Note: the PDK is modified. The flow below ran on IHP SG13G2 with a modified .lib file, in which the cells' delays, pin capacitances and power were randomly rescaled. The results are therefore not those of the original IHP SG13G2. The other PDK files (.lef, .gds, wire RC) are unchanged.

## src/rtl/hub75_scan_ctrl.sv

```systemverilog
// HUB75 scan controller: 16 row pairs x 64 columns with binary-coded modulation
// over D bit planes and a double-buffer flip that only happens between frames.
module hub75_scan_ctrl #(
   parameter int BITS_PER_PIXEL = 6,
   parameter int BASE_TICKS     = 4
) (
   input  logic                      clk,
   input  logic                      reset_n,
   output logic [9:0]                read_addr,
   output logic                      read_en,
   input  logic [BITS_PER_PIXEL-1:0] read_data_top,
   input  logic [BITS_PER_PIXEL-1:0] read_data_bottom,
   output logic                      buffer_toggle,
   input  logic                      swap_req,
   output logic                      swap_ack,
   output logic                      frame_sync,
   output logic [2:0]                rgb_top,
   output logic [2:0]                rgb_bottom,
   output logic                      hub75_clk,
   output logic                      hub75_lat,
   output logic                      hub75_oe_n,
   output logic [3:0]                hub75_addr
);
   localparam int D  = BITS_PER_PIXEL / 3;
   localparam int PW = (D > 1) ? $clog2(D) : 1;
   localparam int TW = $clog2(BASE_TICKS << (D - 1)) + 1;
   localparam logic [7:0] LAST_STEP = 8'd128;

   typedef enum logic [1:0] {S_SHIFT, S_BLANK, S_LATCH, S_DISPLAY} state_t;

   state_t        state, state_nx;
   logic          run;
   logic [7:0]    step, step_nx;
   logic [3:0]    row, row_nx;
   logic [PW-1:0] plane, plane_nx;
   logic [TW-1:0] tick, tick_nx;
   logic [TW-1:0] disp_len;
   logic          last_plane, disp_done, frame_end, shift_load;
   logic [5:0]    fetch_col;
   logic [2:0]    sel_top, sel_bottom, hold_top, hold_bottom;

   // Plane bit of each colour channel, straight from the RAM word.
   for (genvar ch = 0; ch < 3; ch++) begin : g_ch
      logic [D-1:0] top_bits, bottom_bits;
      assign top_bits       = read_data_top[ch*D +: D];
      assign bottom_bits    = read_data_bottom[ch*D +: D];
      assign sel_top[ch]    = top_bits[plane];
      assign sel_bottom[ch] = bottom_bits[plane];
   end

   always_comb begin
      state_nx   = state;
      step_nx    = step;
      row_nx     = row;
      plane_nx   = plane;
      tick_nx    = tick;
      disp_len   = TW'(BASE_TICKS) << plane;
      last_plane = (plane == PW'(D - 1));
      disp_done  = (state == S_DISPLAY) && (tick == disp_len - TW'(1));
      frame_end  = run && disp_done && last_plane && (row == 4'd15);

      // run is low for the single cycle after reset so the first released
      // edge lands on SHIFT step 0 instead of skipping past it.
      if (run) begin
         unique case (state)
            S_SHIFT: begin
               if (step == LAST_STEP) begin
                  state_nx = S_BLANK;
                  step_nx  = '0;
               end else begin
                  step_nx = step + 8'd1;
               end
            end
            S_BLANK: state_nx = S_LATCH;
            S_LATCH: begin
               state_nx = S_DISPLAY;
               tick_nx  = '0;
            end
            S_DISPLAY: begin
               if (disp_done) begin
                  state_nx = S_SHIFT;
                  tick_nx  = '0;
                  if (last_plane) begin
                     plane_nx = '0;
                     row_nx   = row + 4'd1;
                  end else begin
                     plane_nx = plane + PW'(1);
                  end
               end else begin
                  tick_nx = tick + TW'(1);
               end
            end
         endcase
      end

      // Odd steps present column (step-1)/2; even steps >0 raise the panel clock.
      fetch_col  = step[7] ? 6'd63 : step[6:1];
      read_en    = run && (state == S_SHIFT);
      read_addr  = read_en ? {row, fetch_col} : 10'd0;
      shift_load = read_en && step[0];
      hub75_clk  = read_en && (step != 8'd0) && !step[0];
      hub75_lat  = run && (state == S_LATCH);
      hub75_oe_n = !(run && (state == S_DISPLAY));
      frame_sync = read_en && (step == 8'd0) && (row == 4'd0) && (plane == '0);
      rgb_top    = shift_load ? sel_top : hold_top;
      rgb_bottom = shift_load ? sel_bottom : hold_bottom;
   end

   always_ff @(posedge clk) begin
      if (!reset_n) begin
         state <= S_SHIFT;
         step  <= '0;
         row   <= '0;
         plane <= '0;
         tick  <= '0;
         run   <= 1'b0;
      end else begin
         state <= state_nx;
         step  <= step_nx;
         row   <= row_nx;
         plane <= plane_nx;
         tick  <= tick_nx;
         run   <= 1'b1;
      end
   end

   always_ff @(posedge clk) begin
      if (!reset_n) begin
         buffer_toggle <= 1'b0;
         swap_ack      <= 1'b0;
         hub75_addr    <= 4'd0;
         hold_top      <= 3'd0;
         hold_bottom   <= 3'd0;
      end else begin
         swap_ack <= frame_end && swap_req;
         if (frame_end && swap_req)
            buffer_toggle <= ~buffer_toggle;
         // Row select moves on the edge into BLANK, while the panel is dark.
         if (read_en && (step == LAST_STEP))
            hub75_addr <= row;
         if (shift_load) begin
            hold_top    <= sel_top;
            hold_bottom <= sel_bottom;
         end
      end
   end
endmodule

```

## config.mk

```make
export PLATFORM = ihp-sg13g2
export DESIGN_NAME = hub75_scan_ctrl
export DESIGN_NICKNAME = d
export VERILOG_FILES = /design/src/rtl/hub75_scan_ctrl.sv
export SDC_FILE = /design/constraint.sdc
export NUM_CORES = 1
export LEC_CHECK = 0
export ABC_AREA = 1
export BUFFER_PORTS_ARGS = -buffer_cell sg13g2_buf_2
export CAP_MARGIN = 20
export CELL_PAD_IN_SITES_DETAIL_PLACEMENT = 0
export CELL_PAD_IN_SITES_GLOBAL_PLACEMENT = 2
export CORE_UTILIZATION = 31
export DETAILED_ROUTE_END_ITERATION = 12
export LIB_FILES = /design/modified/sg13g2_stdcell_typ_1p20V_25C.lib
export PLACE_DENSITY = 0.78
export SLEW_MARGIN = 20
export SYNTH_ARGS = -nofsm -noshare
export SYNTH_HDL_FRONTEND = slang
export SYNTH_SLANG_ARGS = --single-unit
```

## constraint.sdc

```tcl
create_clock -name clk -period 1 [get_ports clk]
set_clock_uncertainty 0.05 [all_clocks]
set_input_delay 0.1 -clock clk [delete_from_list [all_inputs] [get_ports clk]]
set_output_delay 0.1 -clock clk [all_outputs]
set_load 0.05 [all_outputs]
```

## ihp-sg13g2_excerpts/config.mk

```make
# Excerpt of ihp-sg13g2/config.mk
# A value set with ?= is a default, which the design's own settings replace.
export DONT_USE_CELLS += \
sg13g2_lgcp_1 \
sg13g2_sighold \
sg13g2_slgcp_1 \
sg13g2_dfrbp_2
export CORE_MARGIN ?= 17.5
export PLACE_DENSITY ?= 0.65
export MIN_ROUTING_LAYER    ?= Metal2
export MAX_ROUTING_LAYER    ?= Metal5
```

## ihp-sg13g2_excerpts/tech.lef

```lef
# Excerpt of ihp-sg13g2/lef/sg13g2_tech.lef
LAYER Metal1
  TYPE ROUTING ;
  DIRECTION HORIZONTAL ;
  PITCH 0.42 ;
  WIDTH 0.16 ;
END Metal1
LAYER Metal2
  TYPE ROUTING ;
  DIRECTION VERTICAL ;
  PITCH 0.48 ;
  WIDTH 0.20 ;
END Metal2
LAYER Metal3
  TYPE ROUTING ;
  DIRECTION HORIZONTAL ;
  PITCH 0.42 ;
  WIDTH 0.20 ;
END Metal3
LAYER Metal4
  TYPE ROUTING ;
  DIRECTION VERTICAL ;
  PITCH 0.48 ;
  WIDTH 0.20 ;
END Metal4
LAYER Metal5
  TYPE ROUTING ;
  DIRECTION HORIZONTAL ;
  PITCH 0.42 ;
  WIDTH 0.20 ;
END Metal5
# Excerpt of ihp-sg13g2/lef/sg13g2_stdcell.lef
SITE CoreSite
  CLASS CORE ;
  SIZE 0.48 BY 3.78 ;
END CoreSite
```

## ihp-sg13g2_excerpts/setRC.tcl

```tcl
# Excerpt of ihp-sg13g2/setRC.tcl
# kohm/um and pF/um, for estimates until the routed wires are extracted.
set_layer_rc -layer Metal2 -resistance 2.53519E-03 -capacitance 1.69121E-04
set_layer_rc -layer Metal3 -resistance 1.54329E-03 -capacitance 1.82832E-04
set_layer_rc -layer Metal4 -resistance 6.31424E-04 -capacitance 1.66454E-04
set_layer_rc -layer Metal5 -resistance 6.84051E-04 -capacitance 8.57431E-05
set_wire_rc -signal -resistance 2.07259E-03 -capacitance 1.73072E-04
set_wire_rc -clock -resistance 2.48603E-03 -capacitance 1.44812E-04
```

## ihp-sg13g2_excerpts/modified/cells.lib

```liberty
/* modified .lib: these are not the original PDK's values */
/* Excerpt of the modified library that the flow read. Cells: for some kinds of gate, the type with
   the most instances after synthesis of run 1. It also covers part of the worst setup path after
   layout of run 1. Some of that path's arcs have their delay table, with only the index points near
   the path's slews and loads. The other tables are samples, cut to their first index points.
   Everything else is left out. */
/* /design/modified/sg13g2_stdcell_typ_1p20V_25C.lib (modified) */
library (sg13g2_stdcell_typ_1p20V_25C) {
  delay_model : table_lookup;
  capacitive_load_unit (1,pf);
  leakage_power_unit : "1pW";
  time_unit : "1ns";
  voltage_unit : "1V";
  input_threshold_pct_fall : 50;
  input_threshold_pct_rise : 50;
  nom_voltage : 1.2;
  output_threshold_pct_fall : 50;
  output_threshold_pct_rise : 50;
  slew_lower_threshold_pct_fall : 20;
  slew_lower_threshold_pct_rise : 20;
  slew_upper_threshold_pct_fall : 80;
  slew_upper_threshold_pct_rise : 80;
  power_lut_template (POWER_7x7ds1) {
    variable_1 : input_transition_time;
    variable_2 : total_output_net_capacitance;
  }
  lu_table_template (TIMING_DELAY_7x7ds1) {
    variable_1 : input_net_transition;
    variable_2 : total_output_net_capacitance;
  }
  power_lut_template (passive_POWER_7x1ds1) {
    variable_1 : input_transition_time;
  }
  cell (sg13g2_a21oi_1) {
    area : 9.072;
    cell_leakage_power : 202.624;
    pin (Y) {
      direction : "output";
      function : "!((A1*A2)+B1)";
      timing () {
        related_pin : "A1";
        timing_sense : negative_unate;
        timing_type : combinational;
        cell_rise (TIMING_DELAY_7x7ds1) {
          index_1 ("0.0186, 0.0966");
          index_2 ("0.001, 0.0234, 0.039");
          values ( \
            "0.0492557, 0.187638, 0.282173", \
            "0.0762802, 0.22172, 0.3167" \
          );
        }
      }
      internal_power () {
        related_pin : "B1";
        rise_power (POWER_7x7ds1) {
          index_1 ("0.0186, 0.0966, 0.174");
          index_2 ("0.001, 0.0234, 0.039");
          values ( \
            "0.00180792, 0.00216864, 0.00213536", \
            "0.00176, 0.00196801, 0.00200673", \
            "0.00188415, 0.00190629, 0.00195426" \
          );
        }
      }
    }
    pin (A1) {
      direction : "input";
      capacitance : 0.00210974;
    }
    pin (A2) {
      direction : "input";
      capacitance : 0.00213464;
    }
    pin (B1) {
      direction : "input";
      capacitance : 0.0020148;
    }
  }
  cell (sg13g2_buf_1) {
    area : 7.2576;
    cell_leakage_power : 199.674;
    pin (X) {
      direction : "output";
      function : "A";
      timing () {
        related_pin : "A";
        timing_sense : positive_unate;
        timing_type : combinational;
        cell_fall (TIMING_DELAY_7x7ds1) {
          index_1 ("0.0186, 0.0966");
          index_2 ("0.001, 0.0234, 0.039");
          values ( \
            "0.0563872, 0.115443, 0.152768", \
            "0.091465, 0.152086, 0.189481" \
          );
        }
      }
    }
    pin (A) {
      direction : "input";
      capacitance : 0.00174281;
    }
  }
  cell (sg13g2_dfrbpq_1) {
    area : 48.9888;
    cell_leakage_power : 520.726;
    pin (Q) {
      direction : "output";
      function : "IQ";
    }
    pin (CLK) {
      direction : "input";
      capacitance : 0.00235423;
      internal_power () {
        rise_power (passive_POWER_7x1ds1) {
          index_1 ("0.0186, 0.0966");
          values ( \
            "0.0117096, 0.0113001" \
          );
        }
      }
    }
    pin (D) {
      direction : "input";
      capacitance : 0.00120668;
    }
    pin (RESET_B) {
      direction : "input";
      capacitance : 0.00432366;
    }
    ff (IQ,IQN) {
      clear : "RESET_B'";
      clocked_on : "CLK";
      next_state : "D";
    }
  }
  cell (sg13g2_dfrbpq_2) {
    area : 50.8032;
    pin (Q) {
      direction : "output";
      function : "IQ";
      timing () {
        related_pin : "CLK";
        timing_sense : non_unate;
        timing_type : rising_edge;
        cell_fall (TIMING_DELAY_7x7ds1) {
          index_1 ("0.0186, 0.0966");
          index_2 ("0.001, 0.0468, 0.078");
          values ( \
            "0.205159, 0.281878, 0.325", \
            "0.251379, 0.328009, 0.371178" \
          );
        }
      }
    }
    pin (CLK) {
      direction : "input";
      capacitance : 0.0023622;
    }
    pin (D) {
      direction : "input";
      capacitance : 0.00120979;
    }
    pin (RESET_B) {
      direction : "input";
      capacitance : 0.00436111;
    }
    ff (IQ,IQN) {
      clear : "RESET_B'";
      clocked_on : "CLK";
      next_state : "D";
    }
  }
  cell (sg13g2_inv_1) {
    area : 5.4432;
    cell_leakage_power : 84.4243;
    pin (Y) {
      direction : "output";
      function : "!(A)";
      timing () {
        related_pin : "A";
        timing_sense : negative_unate;
        timing_type : combinational;
        cell_rise (TIMING_DELAY_7x7ds1) {
          index_1 ("0.0186, 0.0966, 0.174");
          index_2 ("0.001, 0.0234");
          values ( \
            "0.0306414, 0.126496", \
            "0.0593518, 0.189795", \
            "0.0736944, 0.239935" \
          );
        }
      }
    }
    pin (A) {
      direction : "input";
      capacitance : 0.00246601;
    }
  }
  cell (sg13g2_nand2_1) {
    area : 7.2576;
    cell_leakage_power : 92.62;
    pin (Y) {
      direction : "output";
      function : "!(A*B)";
      internal_power () {
        related_pin : "B";
        rise_power (POWER_7x7ds1) {
          index_1 ("0.0186, 0.0966");
          index_2 ("0.001, 0.0234");
          values ( \
            "0.00149616, 0.00160932", \
            "0.00137915, 0.00150491" \
          );
        }
      }
    }
    pin (A) {
      direction : "input";
      capacitance : 0.00230874;
    }
    pin (B) {
      direction : "input";
      capacitance : 0.0023825;
    }
  }
  cell (sg13g2_nand2_2) {
    area : 10.8864;
    pin (Y) {
      direction : "output";
      function : "!(A*B)";
      timing () {
        related_pin : "B";
        timing_sense : negative_unate;
        timing_type : combinational;
        cell_fall (TIMING_DELAY_7x7ds1) {
          index_1 ("0.0186, 0.0966");
          index_2 ("0.001, 0.0468");
          values ( \
            "0.0389062, 0.154495", \
            "0.0665324, 0.197377" \
          );
        }
      }
    }
    pin (A) {
      direction : "input";
      capacitance : 0.0044733;
    }
    pin (B) {
      direction : "input";
      capacitance : 0.0045705;
    }
  }
  cell (sg13g2_nor2_1) {
    area : 7.2576;
    cell_leakage_power : 84.582;
    pin (Y) {
      direction : "output";
      function : "!(A+B)";
    }
    pin (A) {
      direction : "input";
      capacitance : 0.00285824;
    }
    pin (B) {
      direction : "input";
      capacitance : 0.00274392;
    }
  }
  cell (sg13g2_nor2_2) {
    area : 10.8864;
    pin (Y) {
      direction : "output";
      function : "!(A+B)";
      timing () {
        related_pin : "A";
        timing_sense : negative_unate;
        timing_type : combinational;
        cell_rise (TIMING_DELAY_7x7ds1) {
          index_1 ("0.0186, 0.0966");
          index_2 ("0.001, 0.0234");
          values ( \
            "0.0425462, 0.114699", \
            "0.0677463, 0.14785" \
          );
        }
      }
    }
    pin (A) {
      direction : "input";
      capacitance : 0.00545512;
    }
    pin (B) {
      direction : "input";
      capacitance : 0.00526806;
    }
  }
  cell (sg13g2_o21ai_1) {
    area : 9.072;
    cell_leakage_power : 160.833;
    pin (Y) {
      direction : "output";
      function : "!((A1+A2)*B1)";
      timing () {
        related_pin : "A1";
        timing_sense : negative_unate;
        timing_type : combinational;
        cell_rise (TIMING_DELAY_7x7ds1) {
          index_1 ("0.0186, 0.0966, 0.174");
          index_2 ("0.001, 0.0234, 0.039");
          values ( \
            "0.0969202, 0.324259, 0.479927", \
            "0.138255, 0.371246, 0.527324", \
            "0.165132, 0.411459, 0.568109" \
          );
        }
      }
    }
    pin (A1) {
      direction : "input";
      capacitance : 0.00236009;
    }
    pin (A2) {
      direction : "input";
      capacitance : 0.00233842;
    }
    pin (B1) {
      direction : "input";
      capacitance : 0.00224674;
    }
  }
  cell (sg13g2_tiehi) {
    area : 7.2576;
    cell_leakage_power : 69.6793;
    pin (L_HI) {
      direction : "output";
      function : "1";
    }
  }
  cell (sg13g2_xnor2_1) {
    area : 14.5152;
    cell_leakage_power : 165.552;
    pin (Y) {
      direction : "output";
      function : "!(A^B)";
      timing () {
        related_pin : "A";
        timing_sense : non_unate;
        timing_type : combinational;
        cell_rise (TIMING_DELAY_7x7ds1) {
          index_1 ("0.0186, 0.0966");
          index_2 ("0.001, 0.0234, 0.039");
          values ( \
            "0.0919294, 0.315041, 0.467026", \
            "0.138475, 0.369405, 0.522006" \
          );
        }
      }
    }
    pin (A) {
      direction : "input";
      capacitance : 0.0037666;
    }
    pin (B) {
      direction : "input";
      capacitance : 0.00340917;
    }
  }
}
```

# results with the modified .lib
# Use of the excerpt's cells after synthesis of run 1
synth_cells_by_type:
  columns: ["lib_cell", "count", "total_area_um2"]
  rows:
  - ["nand2_1", 42, 304.8]
  - ["dfrbpq_1", 32, 1567.6]
  - ["a21oi_1", 24, 217.7]
  - ["nor2_1", 24, 174.2]
  - ["inv_1", 21, 114.3]
  - ["nor2_2", 5, 54.4]
  - ["buf_1", 5, 36.3]
  - ["xnor2_1", 3, 43.5]
  - ["o21ai_1", 3, 27.2]
  - ["nand2_2", 2, 21.8]
  - ["tiehi", 1, 7.3]
  - ["types not in the excerpt (13)", 65, 645.9]
  - ["all cells", 227, 3215.1]

# Worst setup path after layout of run 1, arc by arc
# Extracted parasitics: loads include the wires, and delays are computed at the effective capacitance, not at the whole load.
layout_launch:
  kind: "register to output"
  launch_clock_arrival_ns: 0.2302
layout_arcs:
  columns: ["lib_cell", "pins", "edges", "wire_delay_in_ns", "input_transition_ns", "output_load_pF", "cell_delay_ns"]
  rows:
  - ["dfrbpq_2", "CLK to Q", "rise to fall", 0.0000, 0.0428, 0.0089, 0.2328]
  - ["nor2_2", "A to Y", "fall to rise", 0.0001, 0.0341, 0.0090, 0.0739]
  - ["nand2_2", "B to Y", "rise to fall", 0.0001, 0.0600, 0.0080, 0.0724]
  - ["buf_1", "A to X", "fall to fall", 0.0000, 0.0488, 0.0216, 0.1247]
  - ["buf_4", "A to X", "fall to fall", 0.0001, 0.0803, 0.0318, 0.1213]
  - ["nor4_2", "A to Y", "fall to rise", 0.0006, 0.0419, 0.0096, 0.1842]
  - ["buf_8", "A to X", "rise to rise", 0.0001, 0.1636, 0.0557, 0.1464]
layout_capture:
  arrival_ns: 1.1877
  required_time_ns: 0.8500
  setup_slack_ns: -0.3377

# results with the modified .lib
==> impl_metrics.json, run 1 <==
{
  "status": "finished with violations",
  "violations": "setup timing",
  "grt_max_degree": 9,
  "r2r_cells": 11,
  "fin_crit_ns": 1.34,
  "vias": 1939,
  "synth_flop_cell": "dfrbpq_1",
  "leakagePower_nw": 393,
  "antenna_left": 0,
  "drv_fanout": 0,
  "r2r_end": "tick[0]",
  "switching_power_mw": 0.466,
  "cp.required_ns": 0.85,
  "yosys_warnings": 1,
  "pre_cts_ws_ns": -0.158,
  "worst-setup-path-type": "reg2out",
  "critPathCaptureType": "output pin",
  "pwr-share-seq_pct": 63.8,
  "grt_pass1_vias": 2045,
  "rows": 26,
  "areaGrowthSynthToFinish_pct": 71.0,
  "port-buffer-count": 41,
  "finalNonFillerCells": 417,
  "synth_compound_area_share_pct": 7.62,
  "maxCapViolations": 0,
  "crit_fanout": 5,
  "avgSynthCellArea_um2": 14.2,
  "grt-ovfl-total": 0,
  "relSlewSlack_pct": 91.7,
  "gr-usage-all-layers_pct": 5.80,
  "placed_cell_area_um2": 4470,
  "power_frac_clock_pct": 26.6,
  "synth_comb_area_leader": "simple AND/OR/NAND/NOR gates",
  "nWellTaps": 0,
  "start_util_pct": 32.3,
  "p_total_mw": 2.92,
  "num_io_pins": 42,
  "place_hpwl_um": 5860,
  "tritoncts.num_buffers": 9,
  "diodes": 0,
  "routed_wirelength_um": 7750,
  "post_drt_via_cell_ratio": 4.65,
  "fp.dieH_um": 137,
  "timing.final.ws_setup_ns": -0.338,
  "combPwrFrac_pct": 9.6,
  "critPathArrivalTime_ns": 1.19,
  "synth.cell_area_um2": 3220,
  "dieArea_um2": 18700,
  "max_freq_mhz": 748,
  "final_area_um2": 5500,
  "die_x_um": 137,
  "layout-drive-gt1-share_pct": 39.6,
  "core_area_um2": 9950,
  "ff2ff_setup_slack_ns": -0.22,
  "antenna_found_initial": 0,
  "fillCellCount": 608,
  "gp_congestion": 0.472,
  "switching_share_pct": 16.0,
  "min_path_cells": 3,
  "setup_violations": 52,
  "synth_simple_gate_area_share_pct": 34.8,
  "wl_per_cell_um": 18.6,
  "min_to": "step[1]",
  "synth_cells": 227,
  "grt_pass1_wl_um": 12300,
  "first_pass_iters": 4,
  "clk_pin_slew_worst_paths_ns": 0.04,
  "finalHoldViolations": 0,
  "start_kind": "register",
  "cts_root_buf": "buf_4",
  "drtIter0Drc": 54,
  "dp.cells": 376,
  "hp-start": "reset_n",
  "finalMaxSlewViolations": 0,
  "ir_worst_vdd_mv": 7.30,
  "drcViolationCount": 0,
  "cts_tree": "done",
  "fin_nets": 427,
  "clock_sinks": 32,
  "clkLatencyLatePin_ns": 0.23,
  "seq_area_frac_synth_pct": 48.8,
  "synthXorXnorAreaFrac_pct": 1.35,
  "period_share_pct": 134,
  "synth_seq_cells": 32,
  "worstReg2RegStart": "state[1]",
  "worstMarginPinSlew_ns": 0.208,
  "synth.area.mux_share_pct": 0,
  "p_int_mw": 2.45,
  "clk_path_buf_depth": 2,
  "ctsHtreeMaxLevel": 3,
  "synth_cell_types": 24,
  "hold_path.class": "in2reg",
  "rsz0062_at_grt": "true",
  "cellPowerDensity_nw_per_um2": 531
}
[worst max-delay path, cell delays in order, from the launching register on]
cell	delay [ns]
dfrbpq_2	0.23
nor2_2	0.07
nand2_2	0.07
buf_1	0.12
buf_4	0.12
nor4_2	0.18
buf_8	0.15
[cells in the mapped netlist, drive strengths merged (3+ instances only)]
cell type  instances  area share, %
inv               23            4.1
nand3             16            4.5
a21oi             24            6.8
dfrbpq            32             49
o21ai              3           0.85
nor3              14            4.2
nand2             44             10
nand2b            16            4.5
buf                9            3.2
nor2              29            7.1
nor4               5            1.7
nor2b              5            1.5
xnor2              3            1.4
[state kept, by name (all words and copies together), names as in the netlist]
register,count
step,8
hub75_addr,4
row,4
tick,4
hold_bottom,3
hold_top,3
state,2
buffer_toggle,1
last_plane,1
run,1
swap_ack,1
[cell families (layout without fill, tap and decap cells)]
kind of cell / count (synthesis) / in the layout
AO/OA/AOI/OAI: 27 / 27
XOR/XNOR: 3 / 3
buffers and inverters: 32 / 191
flip-flops: 32 / 32
other: 1 / 32
AND/OR/NAND/NOR: 132 / 132
[placed cells by master, fill, tap and decap left out]
master         Yosys  final
nand3b_1           1      1
nand2b_1          16     15
nand2_2            2     24
nand2_1           42     20
buf_2              2     39
nor2_2             5     16
nand4_1            2      2
nor2b_2            1      3
buf_16             0      1
dfrbpq_1          32     24
dfrbpq_2           0      8
inv_1             21     16
buf_1              5     87
nor3_1            13      8
nor2_1            24     13
nor2b_1            4      2
dlygate4sd3_1      0      2
inv_2              1      5
a21oi_1           24      7
nor4_1             5      1
buf_4              0     17
o21ai_1            3      3
tiehi              1     32
nor3_2             1      6
xnor2_1            3      3
a21oi_2            0     17
buf_8              2     22
nor4_2             0      4
nand3_1           16     16
nand2b_2           0      1
inv_4              1      2
[timing repair]
item                       CTS  global route
pin swaps                   24            25
hold endpoints to repair     1             1
gates cloned                 0             0
setup endpoints to repair   51            52
gates resized for setup     95            23
hold buffers                 1             1
setup buffers               22            15
[metrics by stage]
step | setup TNS, ns | util, % | hold WS [ns]
6_report | -9.05 | 55.2 | 0.0254
5_1_grt | -13.09 | 55.2 | 0.0177
4_1_cts | -8.86 | 53.9 | 0.00852
3_5_place_dp | -4.00 | 44.9 | 0.188
3_3_place_gp | -3.64 | 44.9 | 0.188
2_1_floorplan | -3.32 | - | 0.0896
[metal layers]
| metal | GRT usage (%) | routed length, um | part of all wire (%) |
|---|---|---|---|
| Metal5 | 0 | 0 | 0 |
| Metal4 | 0 | 113 | 1.5 |
| Metal3 | 8.74 | 3190 | 41 |
| Metal2 | 15.3 | 4450 | 57 |
[layout make-up]
cell class	count	area [um^2]	share of cell area, %
timing repair buffer	152	1650	30.0
sequential	32	1580	28.8
tie	32	232	4.22
clock buffer	16	181	3.30
inverter	23	145	2.64
multi-input combinational	162	1710	31.1
[power by group through the flow]
stage / Clock, mW / Combinational, mW / Sequential (mW)
after floorplan: 0 / 0.130 / 1.88
after global placement: 0 / 0.207 / 1.88
after detailed placement: 0 / 0.208 / 1.88
after CTS: 0.797 / 0.274 / 1.86
after global routing: 0.875 / 0.304 / 1.86
final: 0.777 / 0.280 / 1.86
[how the worst max path moves through the flow]
stage	start	endpoint	slack, ns	cells after the start
6_report	state[1]	frame_sync	-0.34	6
5_1_grt	state[1]	frame_sync	-0.40	6
4_1_cts	state[1]	read_addr[3]	-0.31	6
3_5_place_dp	step[2]	state[0]	-0.16	7
3_3_place_gp	step[0]	hub75_addr[3]	-0.14	6
2_1_floorplan	run	buffer_toggle	-0.34	6
No activity file was read; power rests on OpenSTA's default activity.
==> inputs of run 2 (changes only) <==
--- a/config.mk
+++ b/config.mk
@@ -8,12 +8,10 @@
 export ABC_AREA = 1
 export BUFFER_PORTS_ARGS = -buffer_cell sg13g2_buf_2
 export CAP_MARGIN = 20
-export CELL_PAD_IN_SITES_DETAIL_PLACEMENT = 0
-export CELL_PAD_IN_SITES_GLOBAL_PLACEMENT = 2
-export CORE_UTILIZATION = 31
+export CORE_UTILIZATION = 49
 export DETAILED_ROUTE_END_ITERATION = 12
 export LIB_FILES = /design/modified/sg13g2_stdcell_typ_1p20V_25C.lib
-export PLACE_DENSITY = 0.78
+export PLACE_DENSITY = 0.77
 export SLEW_MARGIN = 20
 export SYNTH_ARGS = -nofsm -noshare
 export SYNTH_HDL_FRONTEND = slang
# results with the modified .lib
==> impl_metrics.json, run 2 (synthesis gave the netlist of run 1 again) <==
{
  "status": "finished with violations",
  "violations": "setup timing",
  "core_area_um2": 6400,
  "num_io_pins": 42,
  "max_freq_mhz": 753,
  "cp.required_ns": 0.85,
  "critPathCaptureType": "output pin",
  "rsz0062_at_grt": "true",
  "drtIter0Drc": 154,
  "clk_path_buf_depth": 2,
  "dieArea_um2": 13500,
  "relSlewSlack_pct": 91.2,
  "finalNonFillerCells": 410,
  "cts_root_buf": "buf_4",
  "areaGrowthSynthToFinish_pct": 73.4,
  "grt_pass1_vias": 2078,
  "worstMarginPinSlew_ns": 0.220,
  "nWellTaps": 0,
  "wl_per_cell_um": 22.5,
  "hold_path.class": "in2reg",
  "fin_nets": 420,
  "grt_use_metal2_pct": 24.9,
  "drv_fanout": 0,
  "grt-ovfl-total": 0,
  "period_share_pct": 133,
  "routed_wirelength_um": 9240,
  "ctsHtreeMaxLevel": 3,
  "gr-usage-all-layers_pct": 8.61,
  "dp.cells": 371,
  "grt_max_degree": 9,
  "start_util_pct": 50.2,
  "port-buffer-count": 41,
  "fin_crit_ns": 1.33,
  "clk_pin_slew_worst_paths_ns": 0.04,
  "ff2ff_setup_slack_ns": -0.28,
  "clkLatencyLatePin_ns": 0.23,
  "maxCapViolations": 0,
  "final_area_um2": 5580,
  "cts_tree": "done",
  "placed_cell_area_um2": 4420,
  "final_cell_mix": "buf_1, buf_2, tiehi, nand2_1, buf_8",
  "p_total_mw": 2.95,
  "finalHoldViolations": 0,
  "largest_reg_flops": 8,
  "min_path_cells": 3,
  "clock_sinks": 32,
  "worst-setup-path-type": "reg2out",
  "gp_congestion": 0.460,
  "ir_worst_vdd_mv": 7.38,
  "hp-start": "swap_req",
  "diodes": 0,
  "rows": 21,
  "gr-max-usage-layer": "Metal2",
  "r2r_end": "hub75_addr[0]",
  "antenna_found_initial": 0,
  "min_to": "swap_ack",
  "first_pass_iters": 4,
  "drcViolationCount": 0,
  "antenna_left": 0,
  "grt.metal4_usage_pct": 0,
  "top_register": "step",
  "critPathArrivalTime_ns": 1.18,
  "vias": 2151,
  "grt_pass1_wl_um": 13300,
  "gr-usage-metal3_pct": 11.4,
  "fp.dieH_um": 116,
  "place_hpwl_um": 5270,
  "layout-drive-gt1-share_pct": 41.5,
  "r2r_cells": 9,
  "crit_fanout": 6,
  "finalMaxSlewViolations": 0,
  "cellPowerDensity_nw_per_um2": 530,
  "final_common_cell": "buf_1",
  "setup_violations": 52,
  "post_drt_via_cell_ratio": 5.25,
  "tritoncts.num_buffers": 9,
  "die_x_um": 116,
  "timing.final.ws_setup_ns": -0.328,
  "start_kind": "register",
  "worstReg2RegStart": "state[1]",
  "leakagePower_nw": 163
}
-- run 2: area by class of cell --
cell class | count | area [um^2]
Timing Repair Buffer | 145 | 1700
Inverter | 23 | 147
Sequential cell | 32 | 1590
Tie cell | 32 | 232
Multi-Input combinational cell | 162 | 1730
Fill cell | 187 | 826
Clock buffer | 16 | 181
-- run 2: how the worst max path moves through the flow --
stage                          to  cells after the start  slack (ns)     start
floorplan           buffer_toggle                      6       -0.34       run
global placement          step[3]                      6       -0.12  state[0]
detailed placement        step[4]                      7       -0.16  state[1]
CTS                 rgb_bottom[2]                      7       -0.27  state[1]
global route        rgb_bottom[0]                      7       -0.42  state[1]
finish                 rgb_top[1]                      7       -0.33  state[1]
-- run 2: routing by layer --
layer,wire (um),share of wire [%]
Metal3,3440,37
Metal4,450,4.9
Metal5,0,0
Metal2,5350,58
-- run 2: worst max-delay path, cell delays in order, from the launching register on --
cell	delay (ns)
dfrbpq_2	0.24
nor2_2	0.08
nand2_2	0.08
nor2_2	0.13
inv_2	0.13
nand2_1	0.11
nand2_2	0.08
buf_8	0.10
-- run 2: per-stage QoR --
step	worst slack (ns)	TNS, ns	hold slack [ns]	utilization [%]
6_report	-0.328	-10.41	0.0303	87.1
5_1_grt	-0.422	-13.68	0.0190	87.1
4_1_cts	-0.271	-7.75	0.0245	83.2
3_5_place_dp	-0.155	-3.79	0.195	69.0
3_3_place_gp	-0.124	-2.96	0.188	69.0
2_1_floorplan	-0.340	-3.32	0.0896	-
-- run 2: power by group --
part           switching, mW  internal, mW  total [mW]
clock network          0.308         0.456       0.764
logic                  0.155         0.171       0.326
registers            0.00689          1.86        1.86
-- run 2: repair_timing --
item                                   in CTS  in global routing
setup endpoints to repair                  50                 52
gates resized for setup                   105                 34
hold buffers                                1                  0
pin swaps                                  29                 14
endpoints found under the hold margin       1                  0
gates cloned                                0                  0
setup buffers                              21                 13
==> inputs of run 3 (changes only) <==
--- a/config.mk
+++ b/config.mk
@@ -12,6 +12,7 @@
 export DETAILED_ROUTE_END_ITERATION = 12
 export LIB_FILES = /design/modified/sg13g2_stdcell_typ_1p20V_25C.lib
 export PLACE_DENSITY = 0.77
+export SETUP_SLACK_MARGIN = 0.15
 export SLEW_MARGIN = 20
 export SYNTH_ARGS = -nofsm -noshare
 export SYNTH_HDL_FRONTEND = slang
# results with the modified .lib
==> impl_metrics.json, run 3 (synthesis gave the netlist of run 1 again) <==
{
  "worstMarginPinSlew_ns": 0.229,
  "relSlewSlack_pct": 90.9,
  "maxCapViolations": 0,
  "drcViolationCount": 0,
  "clk_pin_slew_worst_paths_ns": 0.05,
  "holdWs_ns": 0.0496,
  "p_total_mw": 3.01,
  "tritoncts.num_buffers": 9,
  "crit_path_top_delay_cell": "dfrbpq_2",
  "layout-drive-gt1-share_pct": 38.8,
  "ctsHtreeMaxLevel": 3,
  "cellPowerDensity_nw_per_um2": 512,
  "wl_per_cell_um": 27.1,
  "antenna_left": 0,
  "path_buf_inv": 6,
  "num_io_pins": 42,
  "largest_reg_flops": 8,
  "start_util_pct": 50.2,
  "first_pass_iters": 4,
  "pre_cts_ws_ns": -0.151,
  "cts_root_buf": "buf_4",
  "critPathCaptureType": "register",
  "fin_crit_ns": 1.42,
  "fp.dieH_um": 116,
  "rsz0062_at_grt": "true",
  "dieArea_um2": 13500,
  "critPathArrivalTime_ns": 1.45,
  "routed_wirelength_um": 11500,
  "die_x_um": 116,
  "hold_path.class": "in2reg",
  "top_register": "step",
  "cp.required_ns": 1.03,
  "ir_worst_vdd_mv": 5.85,
  "post_drt_via_cell_ratio": 5.79,
  "final_common_cell": "buf_1",
  "finalHoldViolations": 0,
  "leakagePower_nw": 157,
  "grt_max_degree": 9,
  "grt_pass1_wl_um": 13400,
  "finalMaxSlewViolations": 0,
  "worst-setup-path-type": "reg2reg",
  "path_cells": "nor2_2, buf_1, buf_1, nand3_1, buf_1, nor3_2, buf_1, buf_1, buf_1, nor3_1",
  "gr-usage-all-layers_pct": 8.91,
  "crit_fanout": 4,
  "violations": "setup timing",
  "timing.final.ws_setup_ns": -0.421,
  "max_freq_mhz": 704,
  "drtIter0Drc": 257,
  "grt_pass1_vias": 2166,
  "antenna_found_initial": 0,
  "clkLatencyLatePin_ns": 0.23,
  "areaGrowthSynthToFinish_pct": 82.8,
  "final_cell_mix": "buf_1, tiehi, buf_8, buf_2, dfrbpq_1",
  "drv_fanout": 0,
  "cts_tree": "done",
  "nWellTaps": 0,
  "gp_congestion": 0.468,
  "port-buffer-count": 41,
  "place_hpwl_um": 5400,
  "diodes": 0,
  "grt-ovfl-total": 0,
  "start_kind": "register",
  "crit_path_frequent_cell": "buf_1",
  "core_area_um2": 6400,
  "setup_violations": 52,
  "period_share_pct": 142,
  "crit_path_max_incr_delay_ns": 0.24,
  "clk_path_buf_depth": 2,
  "status": "finished with violations",
  "fin_nets": 435,
  "tns_ns": -15.11,
  "vias": 2450,
  "crit_family": "buffers and inverters",
  "rows": 21,
  "clock_sinks": 32
}
run 3: changes by cell type in the layout (fill, tap and decap cells not counted), sizes merged:
cell  previous run  this run
buf            160       173
run 3: layer usage:
metal | global-route usage (%) | routed length, um
Metal2 | 24.5 | 6150
Metal3 | 11.7 | 3990
Metal4 | 1.37 | 1270
Metal5 | 0 | 60
run 3: worst paths after layout:
check | cells past startpoint | slack, ns | start | end
worst min-delay path | 3 | 0.05 | swap_req | swap_ack
worst max-delay path | 10 | -0.42 | state[1] | step[5]
worst min register to register | 2 | 0.33 | hub75_addr[1] | hub75_addr[1]
worst max register to register | 10 | -0.42 | state[1] | step[5]
run 3: where the power goes:
group | internal, mW | total [mW] | switching, mW
combinational | 0.220 | 0.399 | 0.179
sequential | 1.86 | 1.86 | 0.00759
clock | 0.431 | 0.744 | 0.313
run 3: layout make-up:
type,instances,area (um^2)
Clock buffer,14,167
Inverter,23,156
Timing Repair Buffer,160,2020
Sequential cell,32,1580
Fill cell,155,524
Tie cell,32,232
Multi-Input combinational cell,162,1720
run 3: metrics by stage:
stage | instance area (um^2) | std cells | util [%]
after global placement | 4460 | 370 | 69.7
after CTS | 5310 | 409 | 83.0
after detailed placement | 4460 | 370 | 69.7
final | 5880 | 423 | 91.8
after global routing | 5880 | 423 | 91.8
after floorplan | 3650 | 258 | -
run 3: worst register-to-register path: cells and delay by family, from the launching register on:
family / cells / stage delay (ns)
and+or+nand+nor: 4 / 0.41
buffers and inverters: 6 / 0.56
DFF: 1 / 0.24
run 3: what timing repair did:
action,in CTS,in global routing
setup endpoints to repair,52,52
endpoints found under the hold margin,1,0
pin swaps,15,15
gates resized for setup,82,51
hold buffers,1,0
setup buffers,24,14
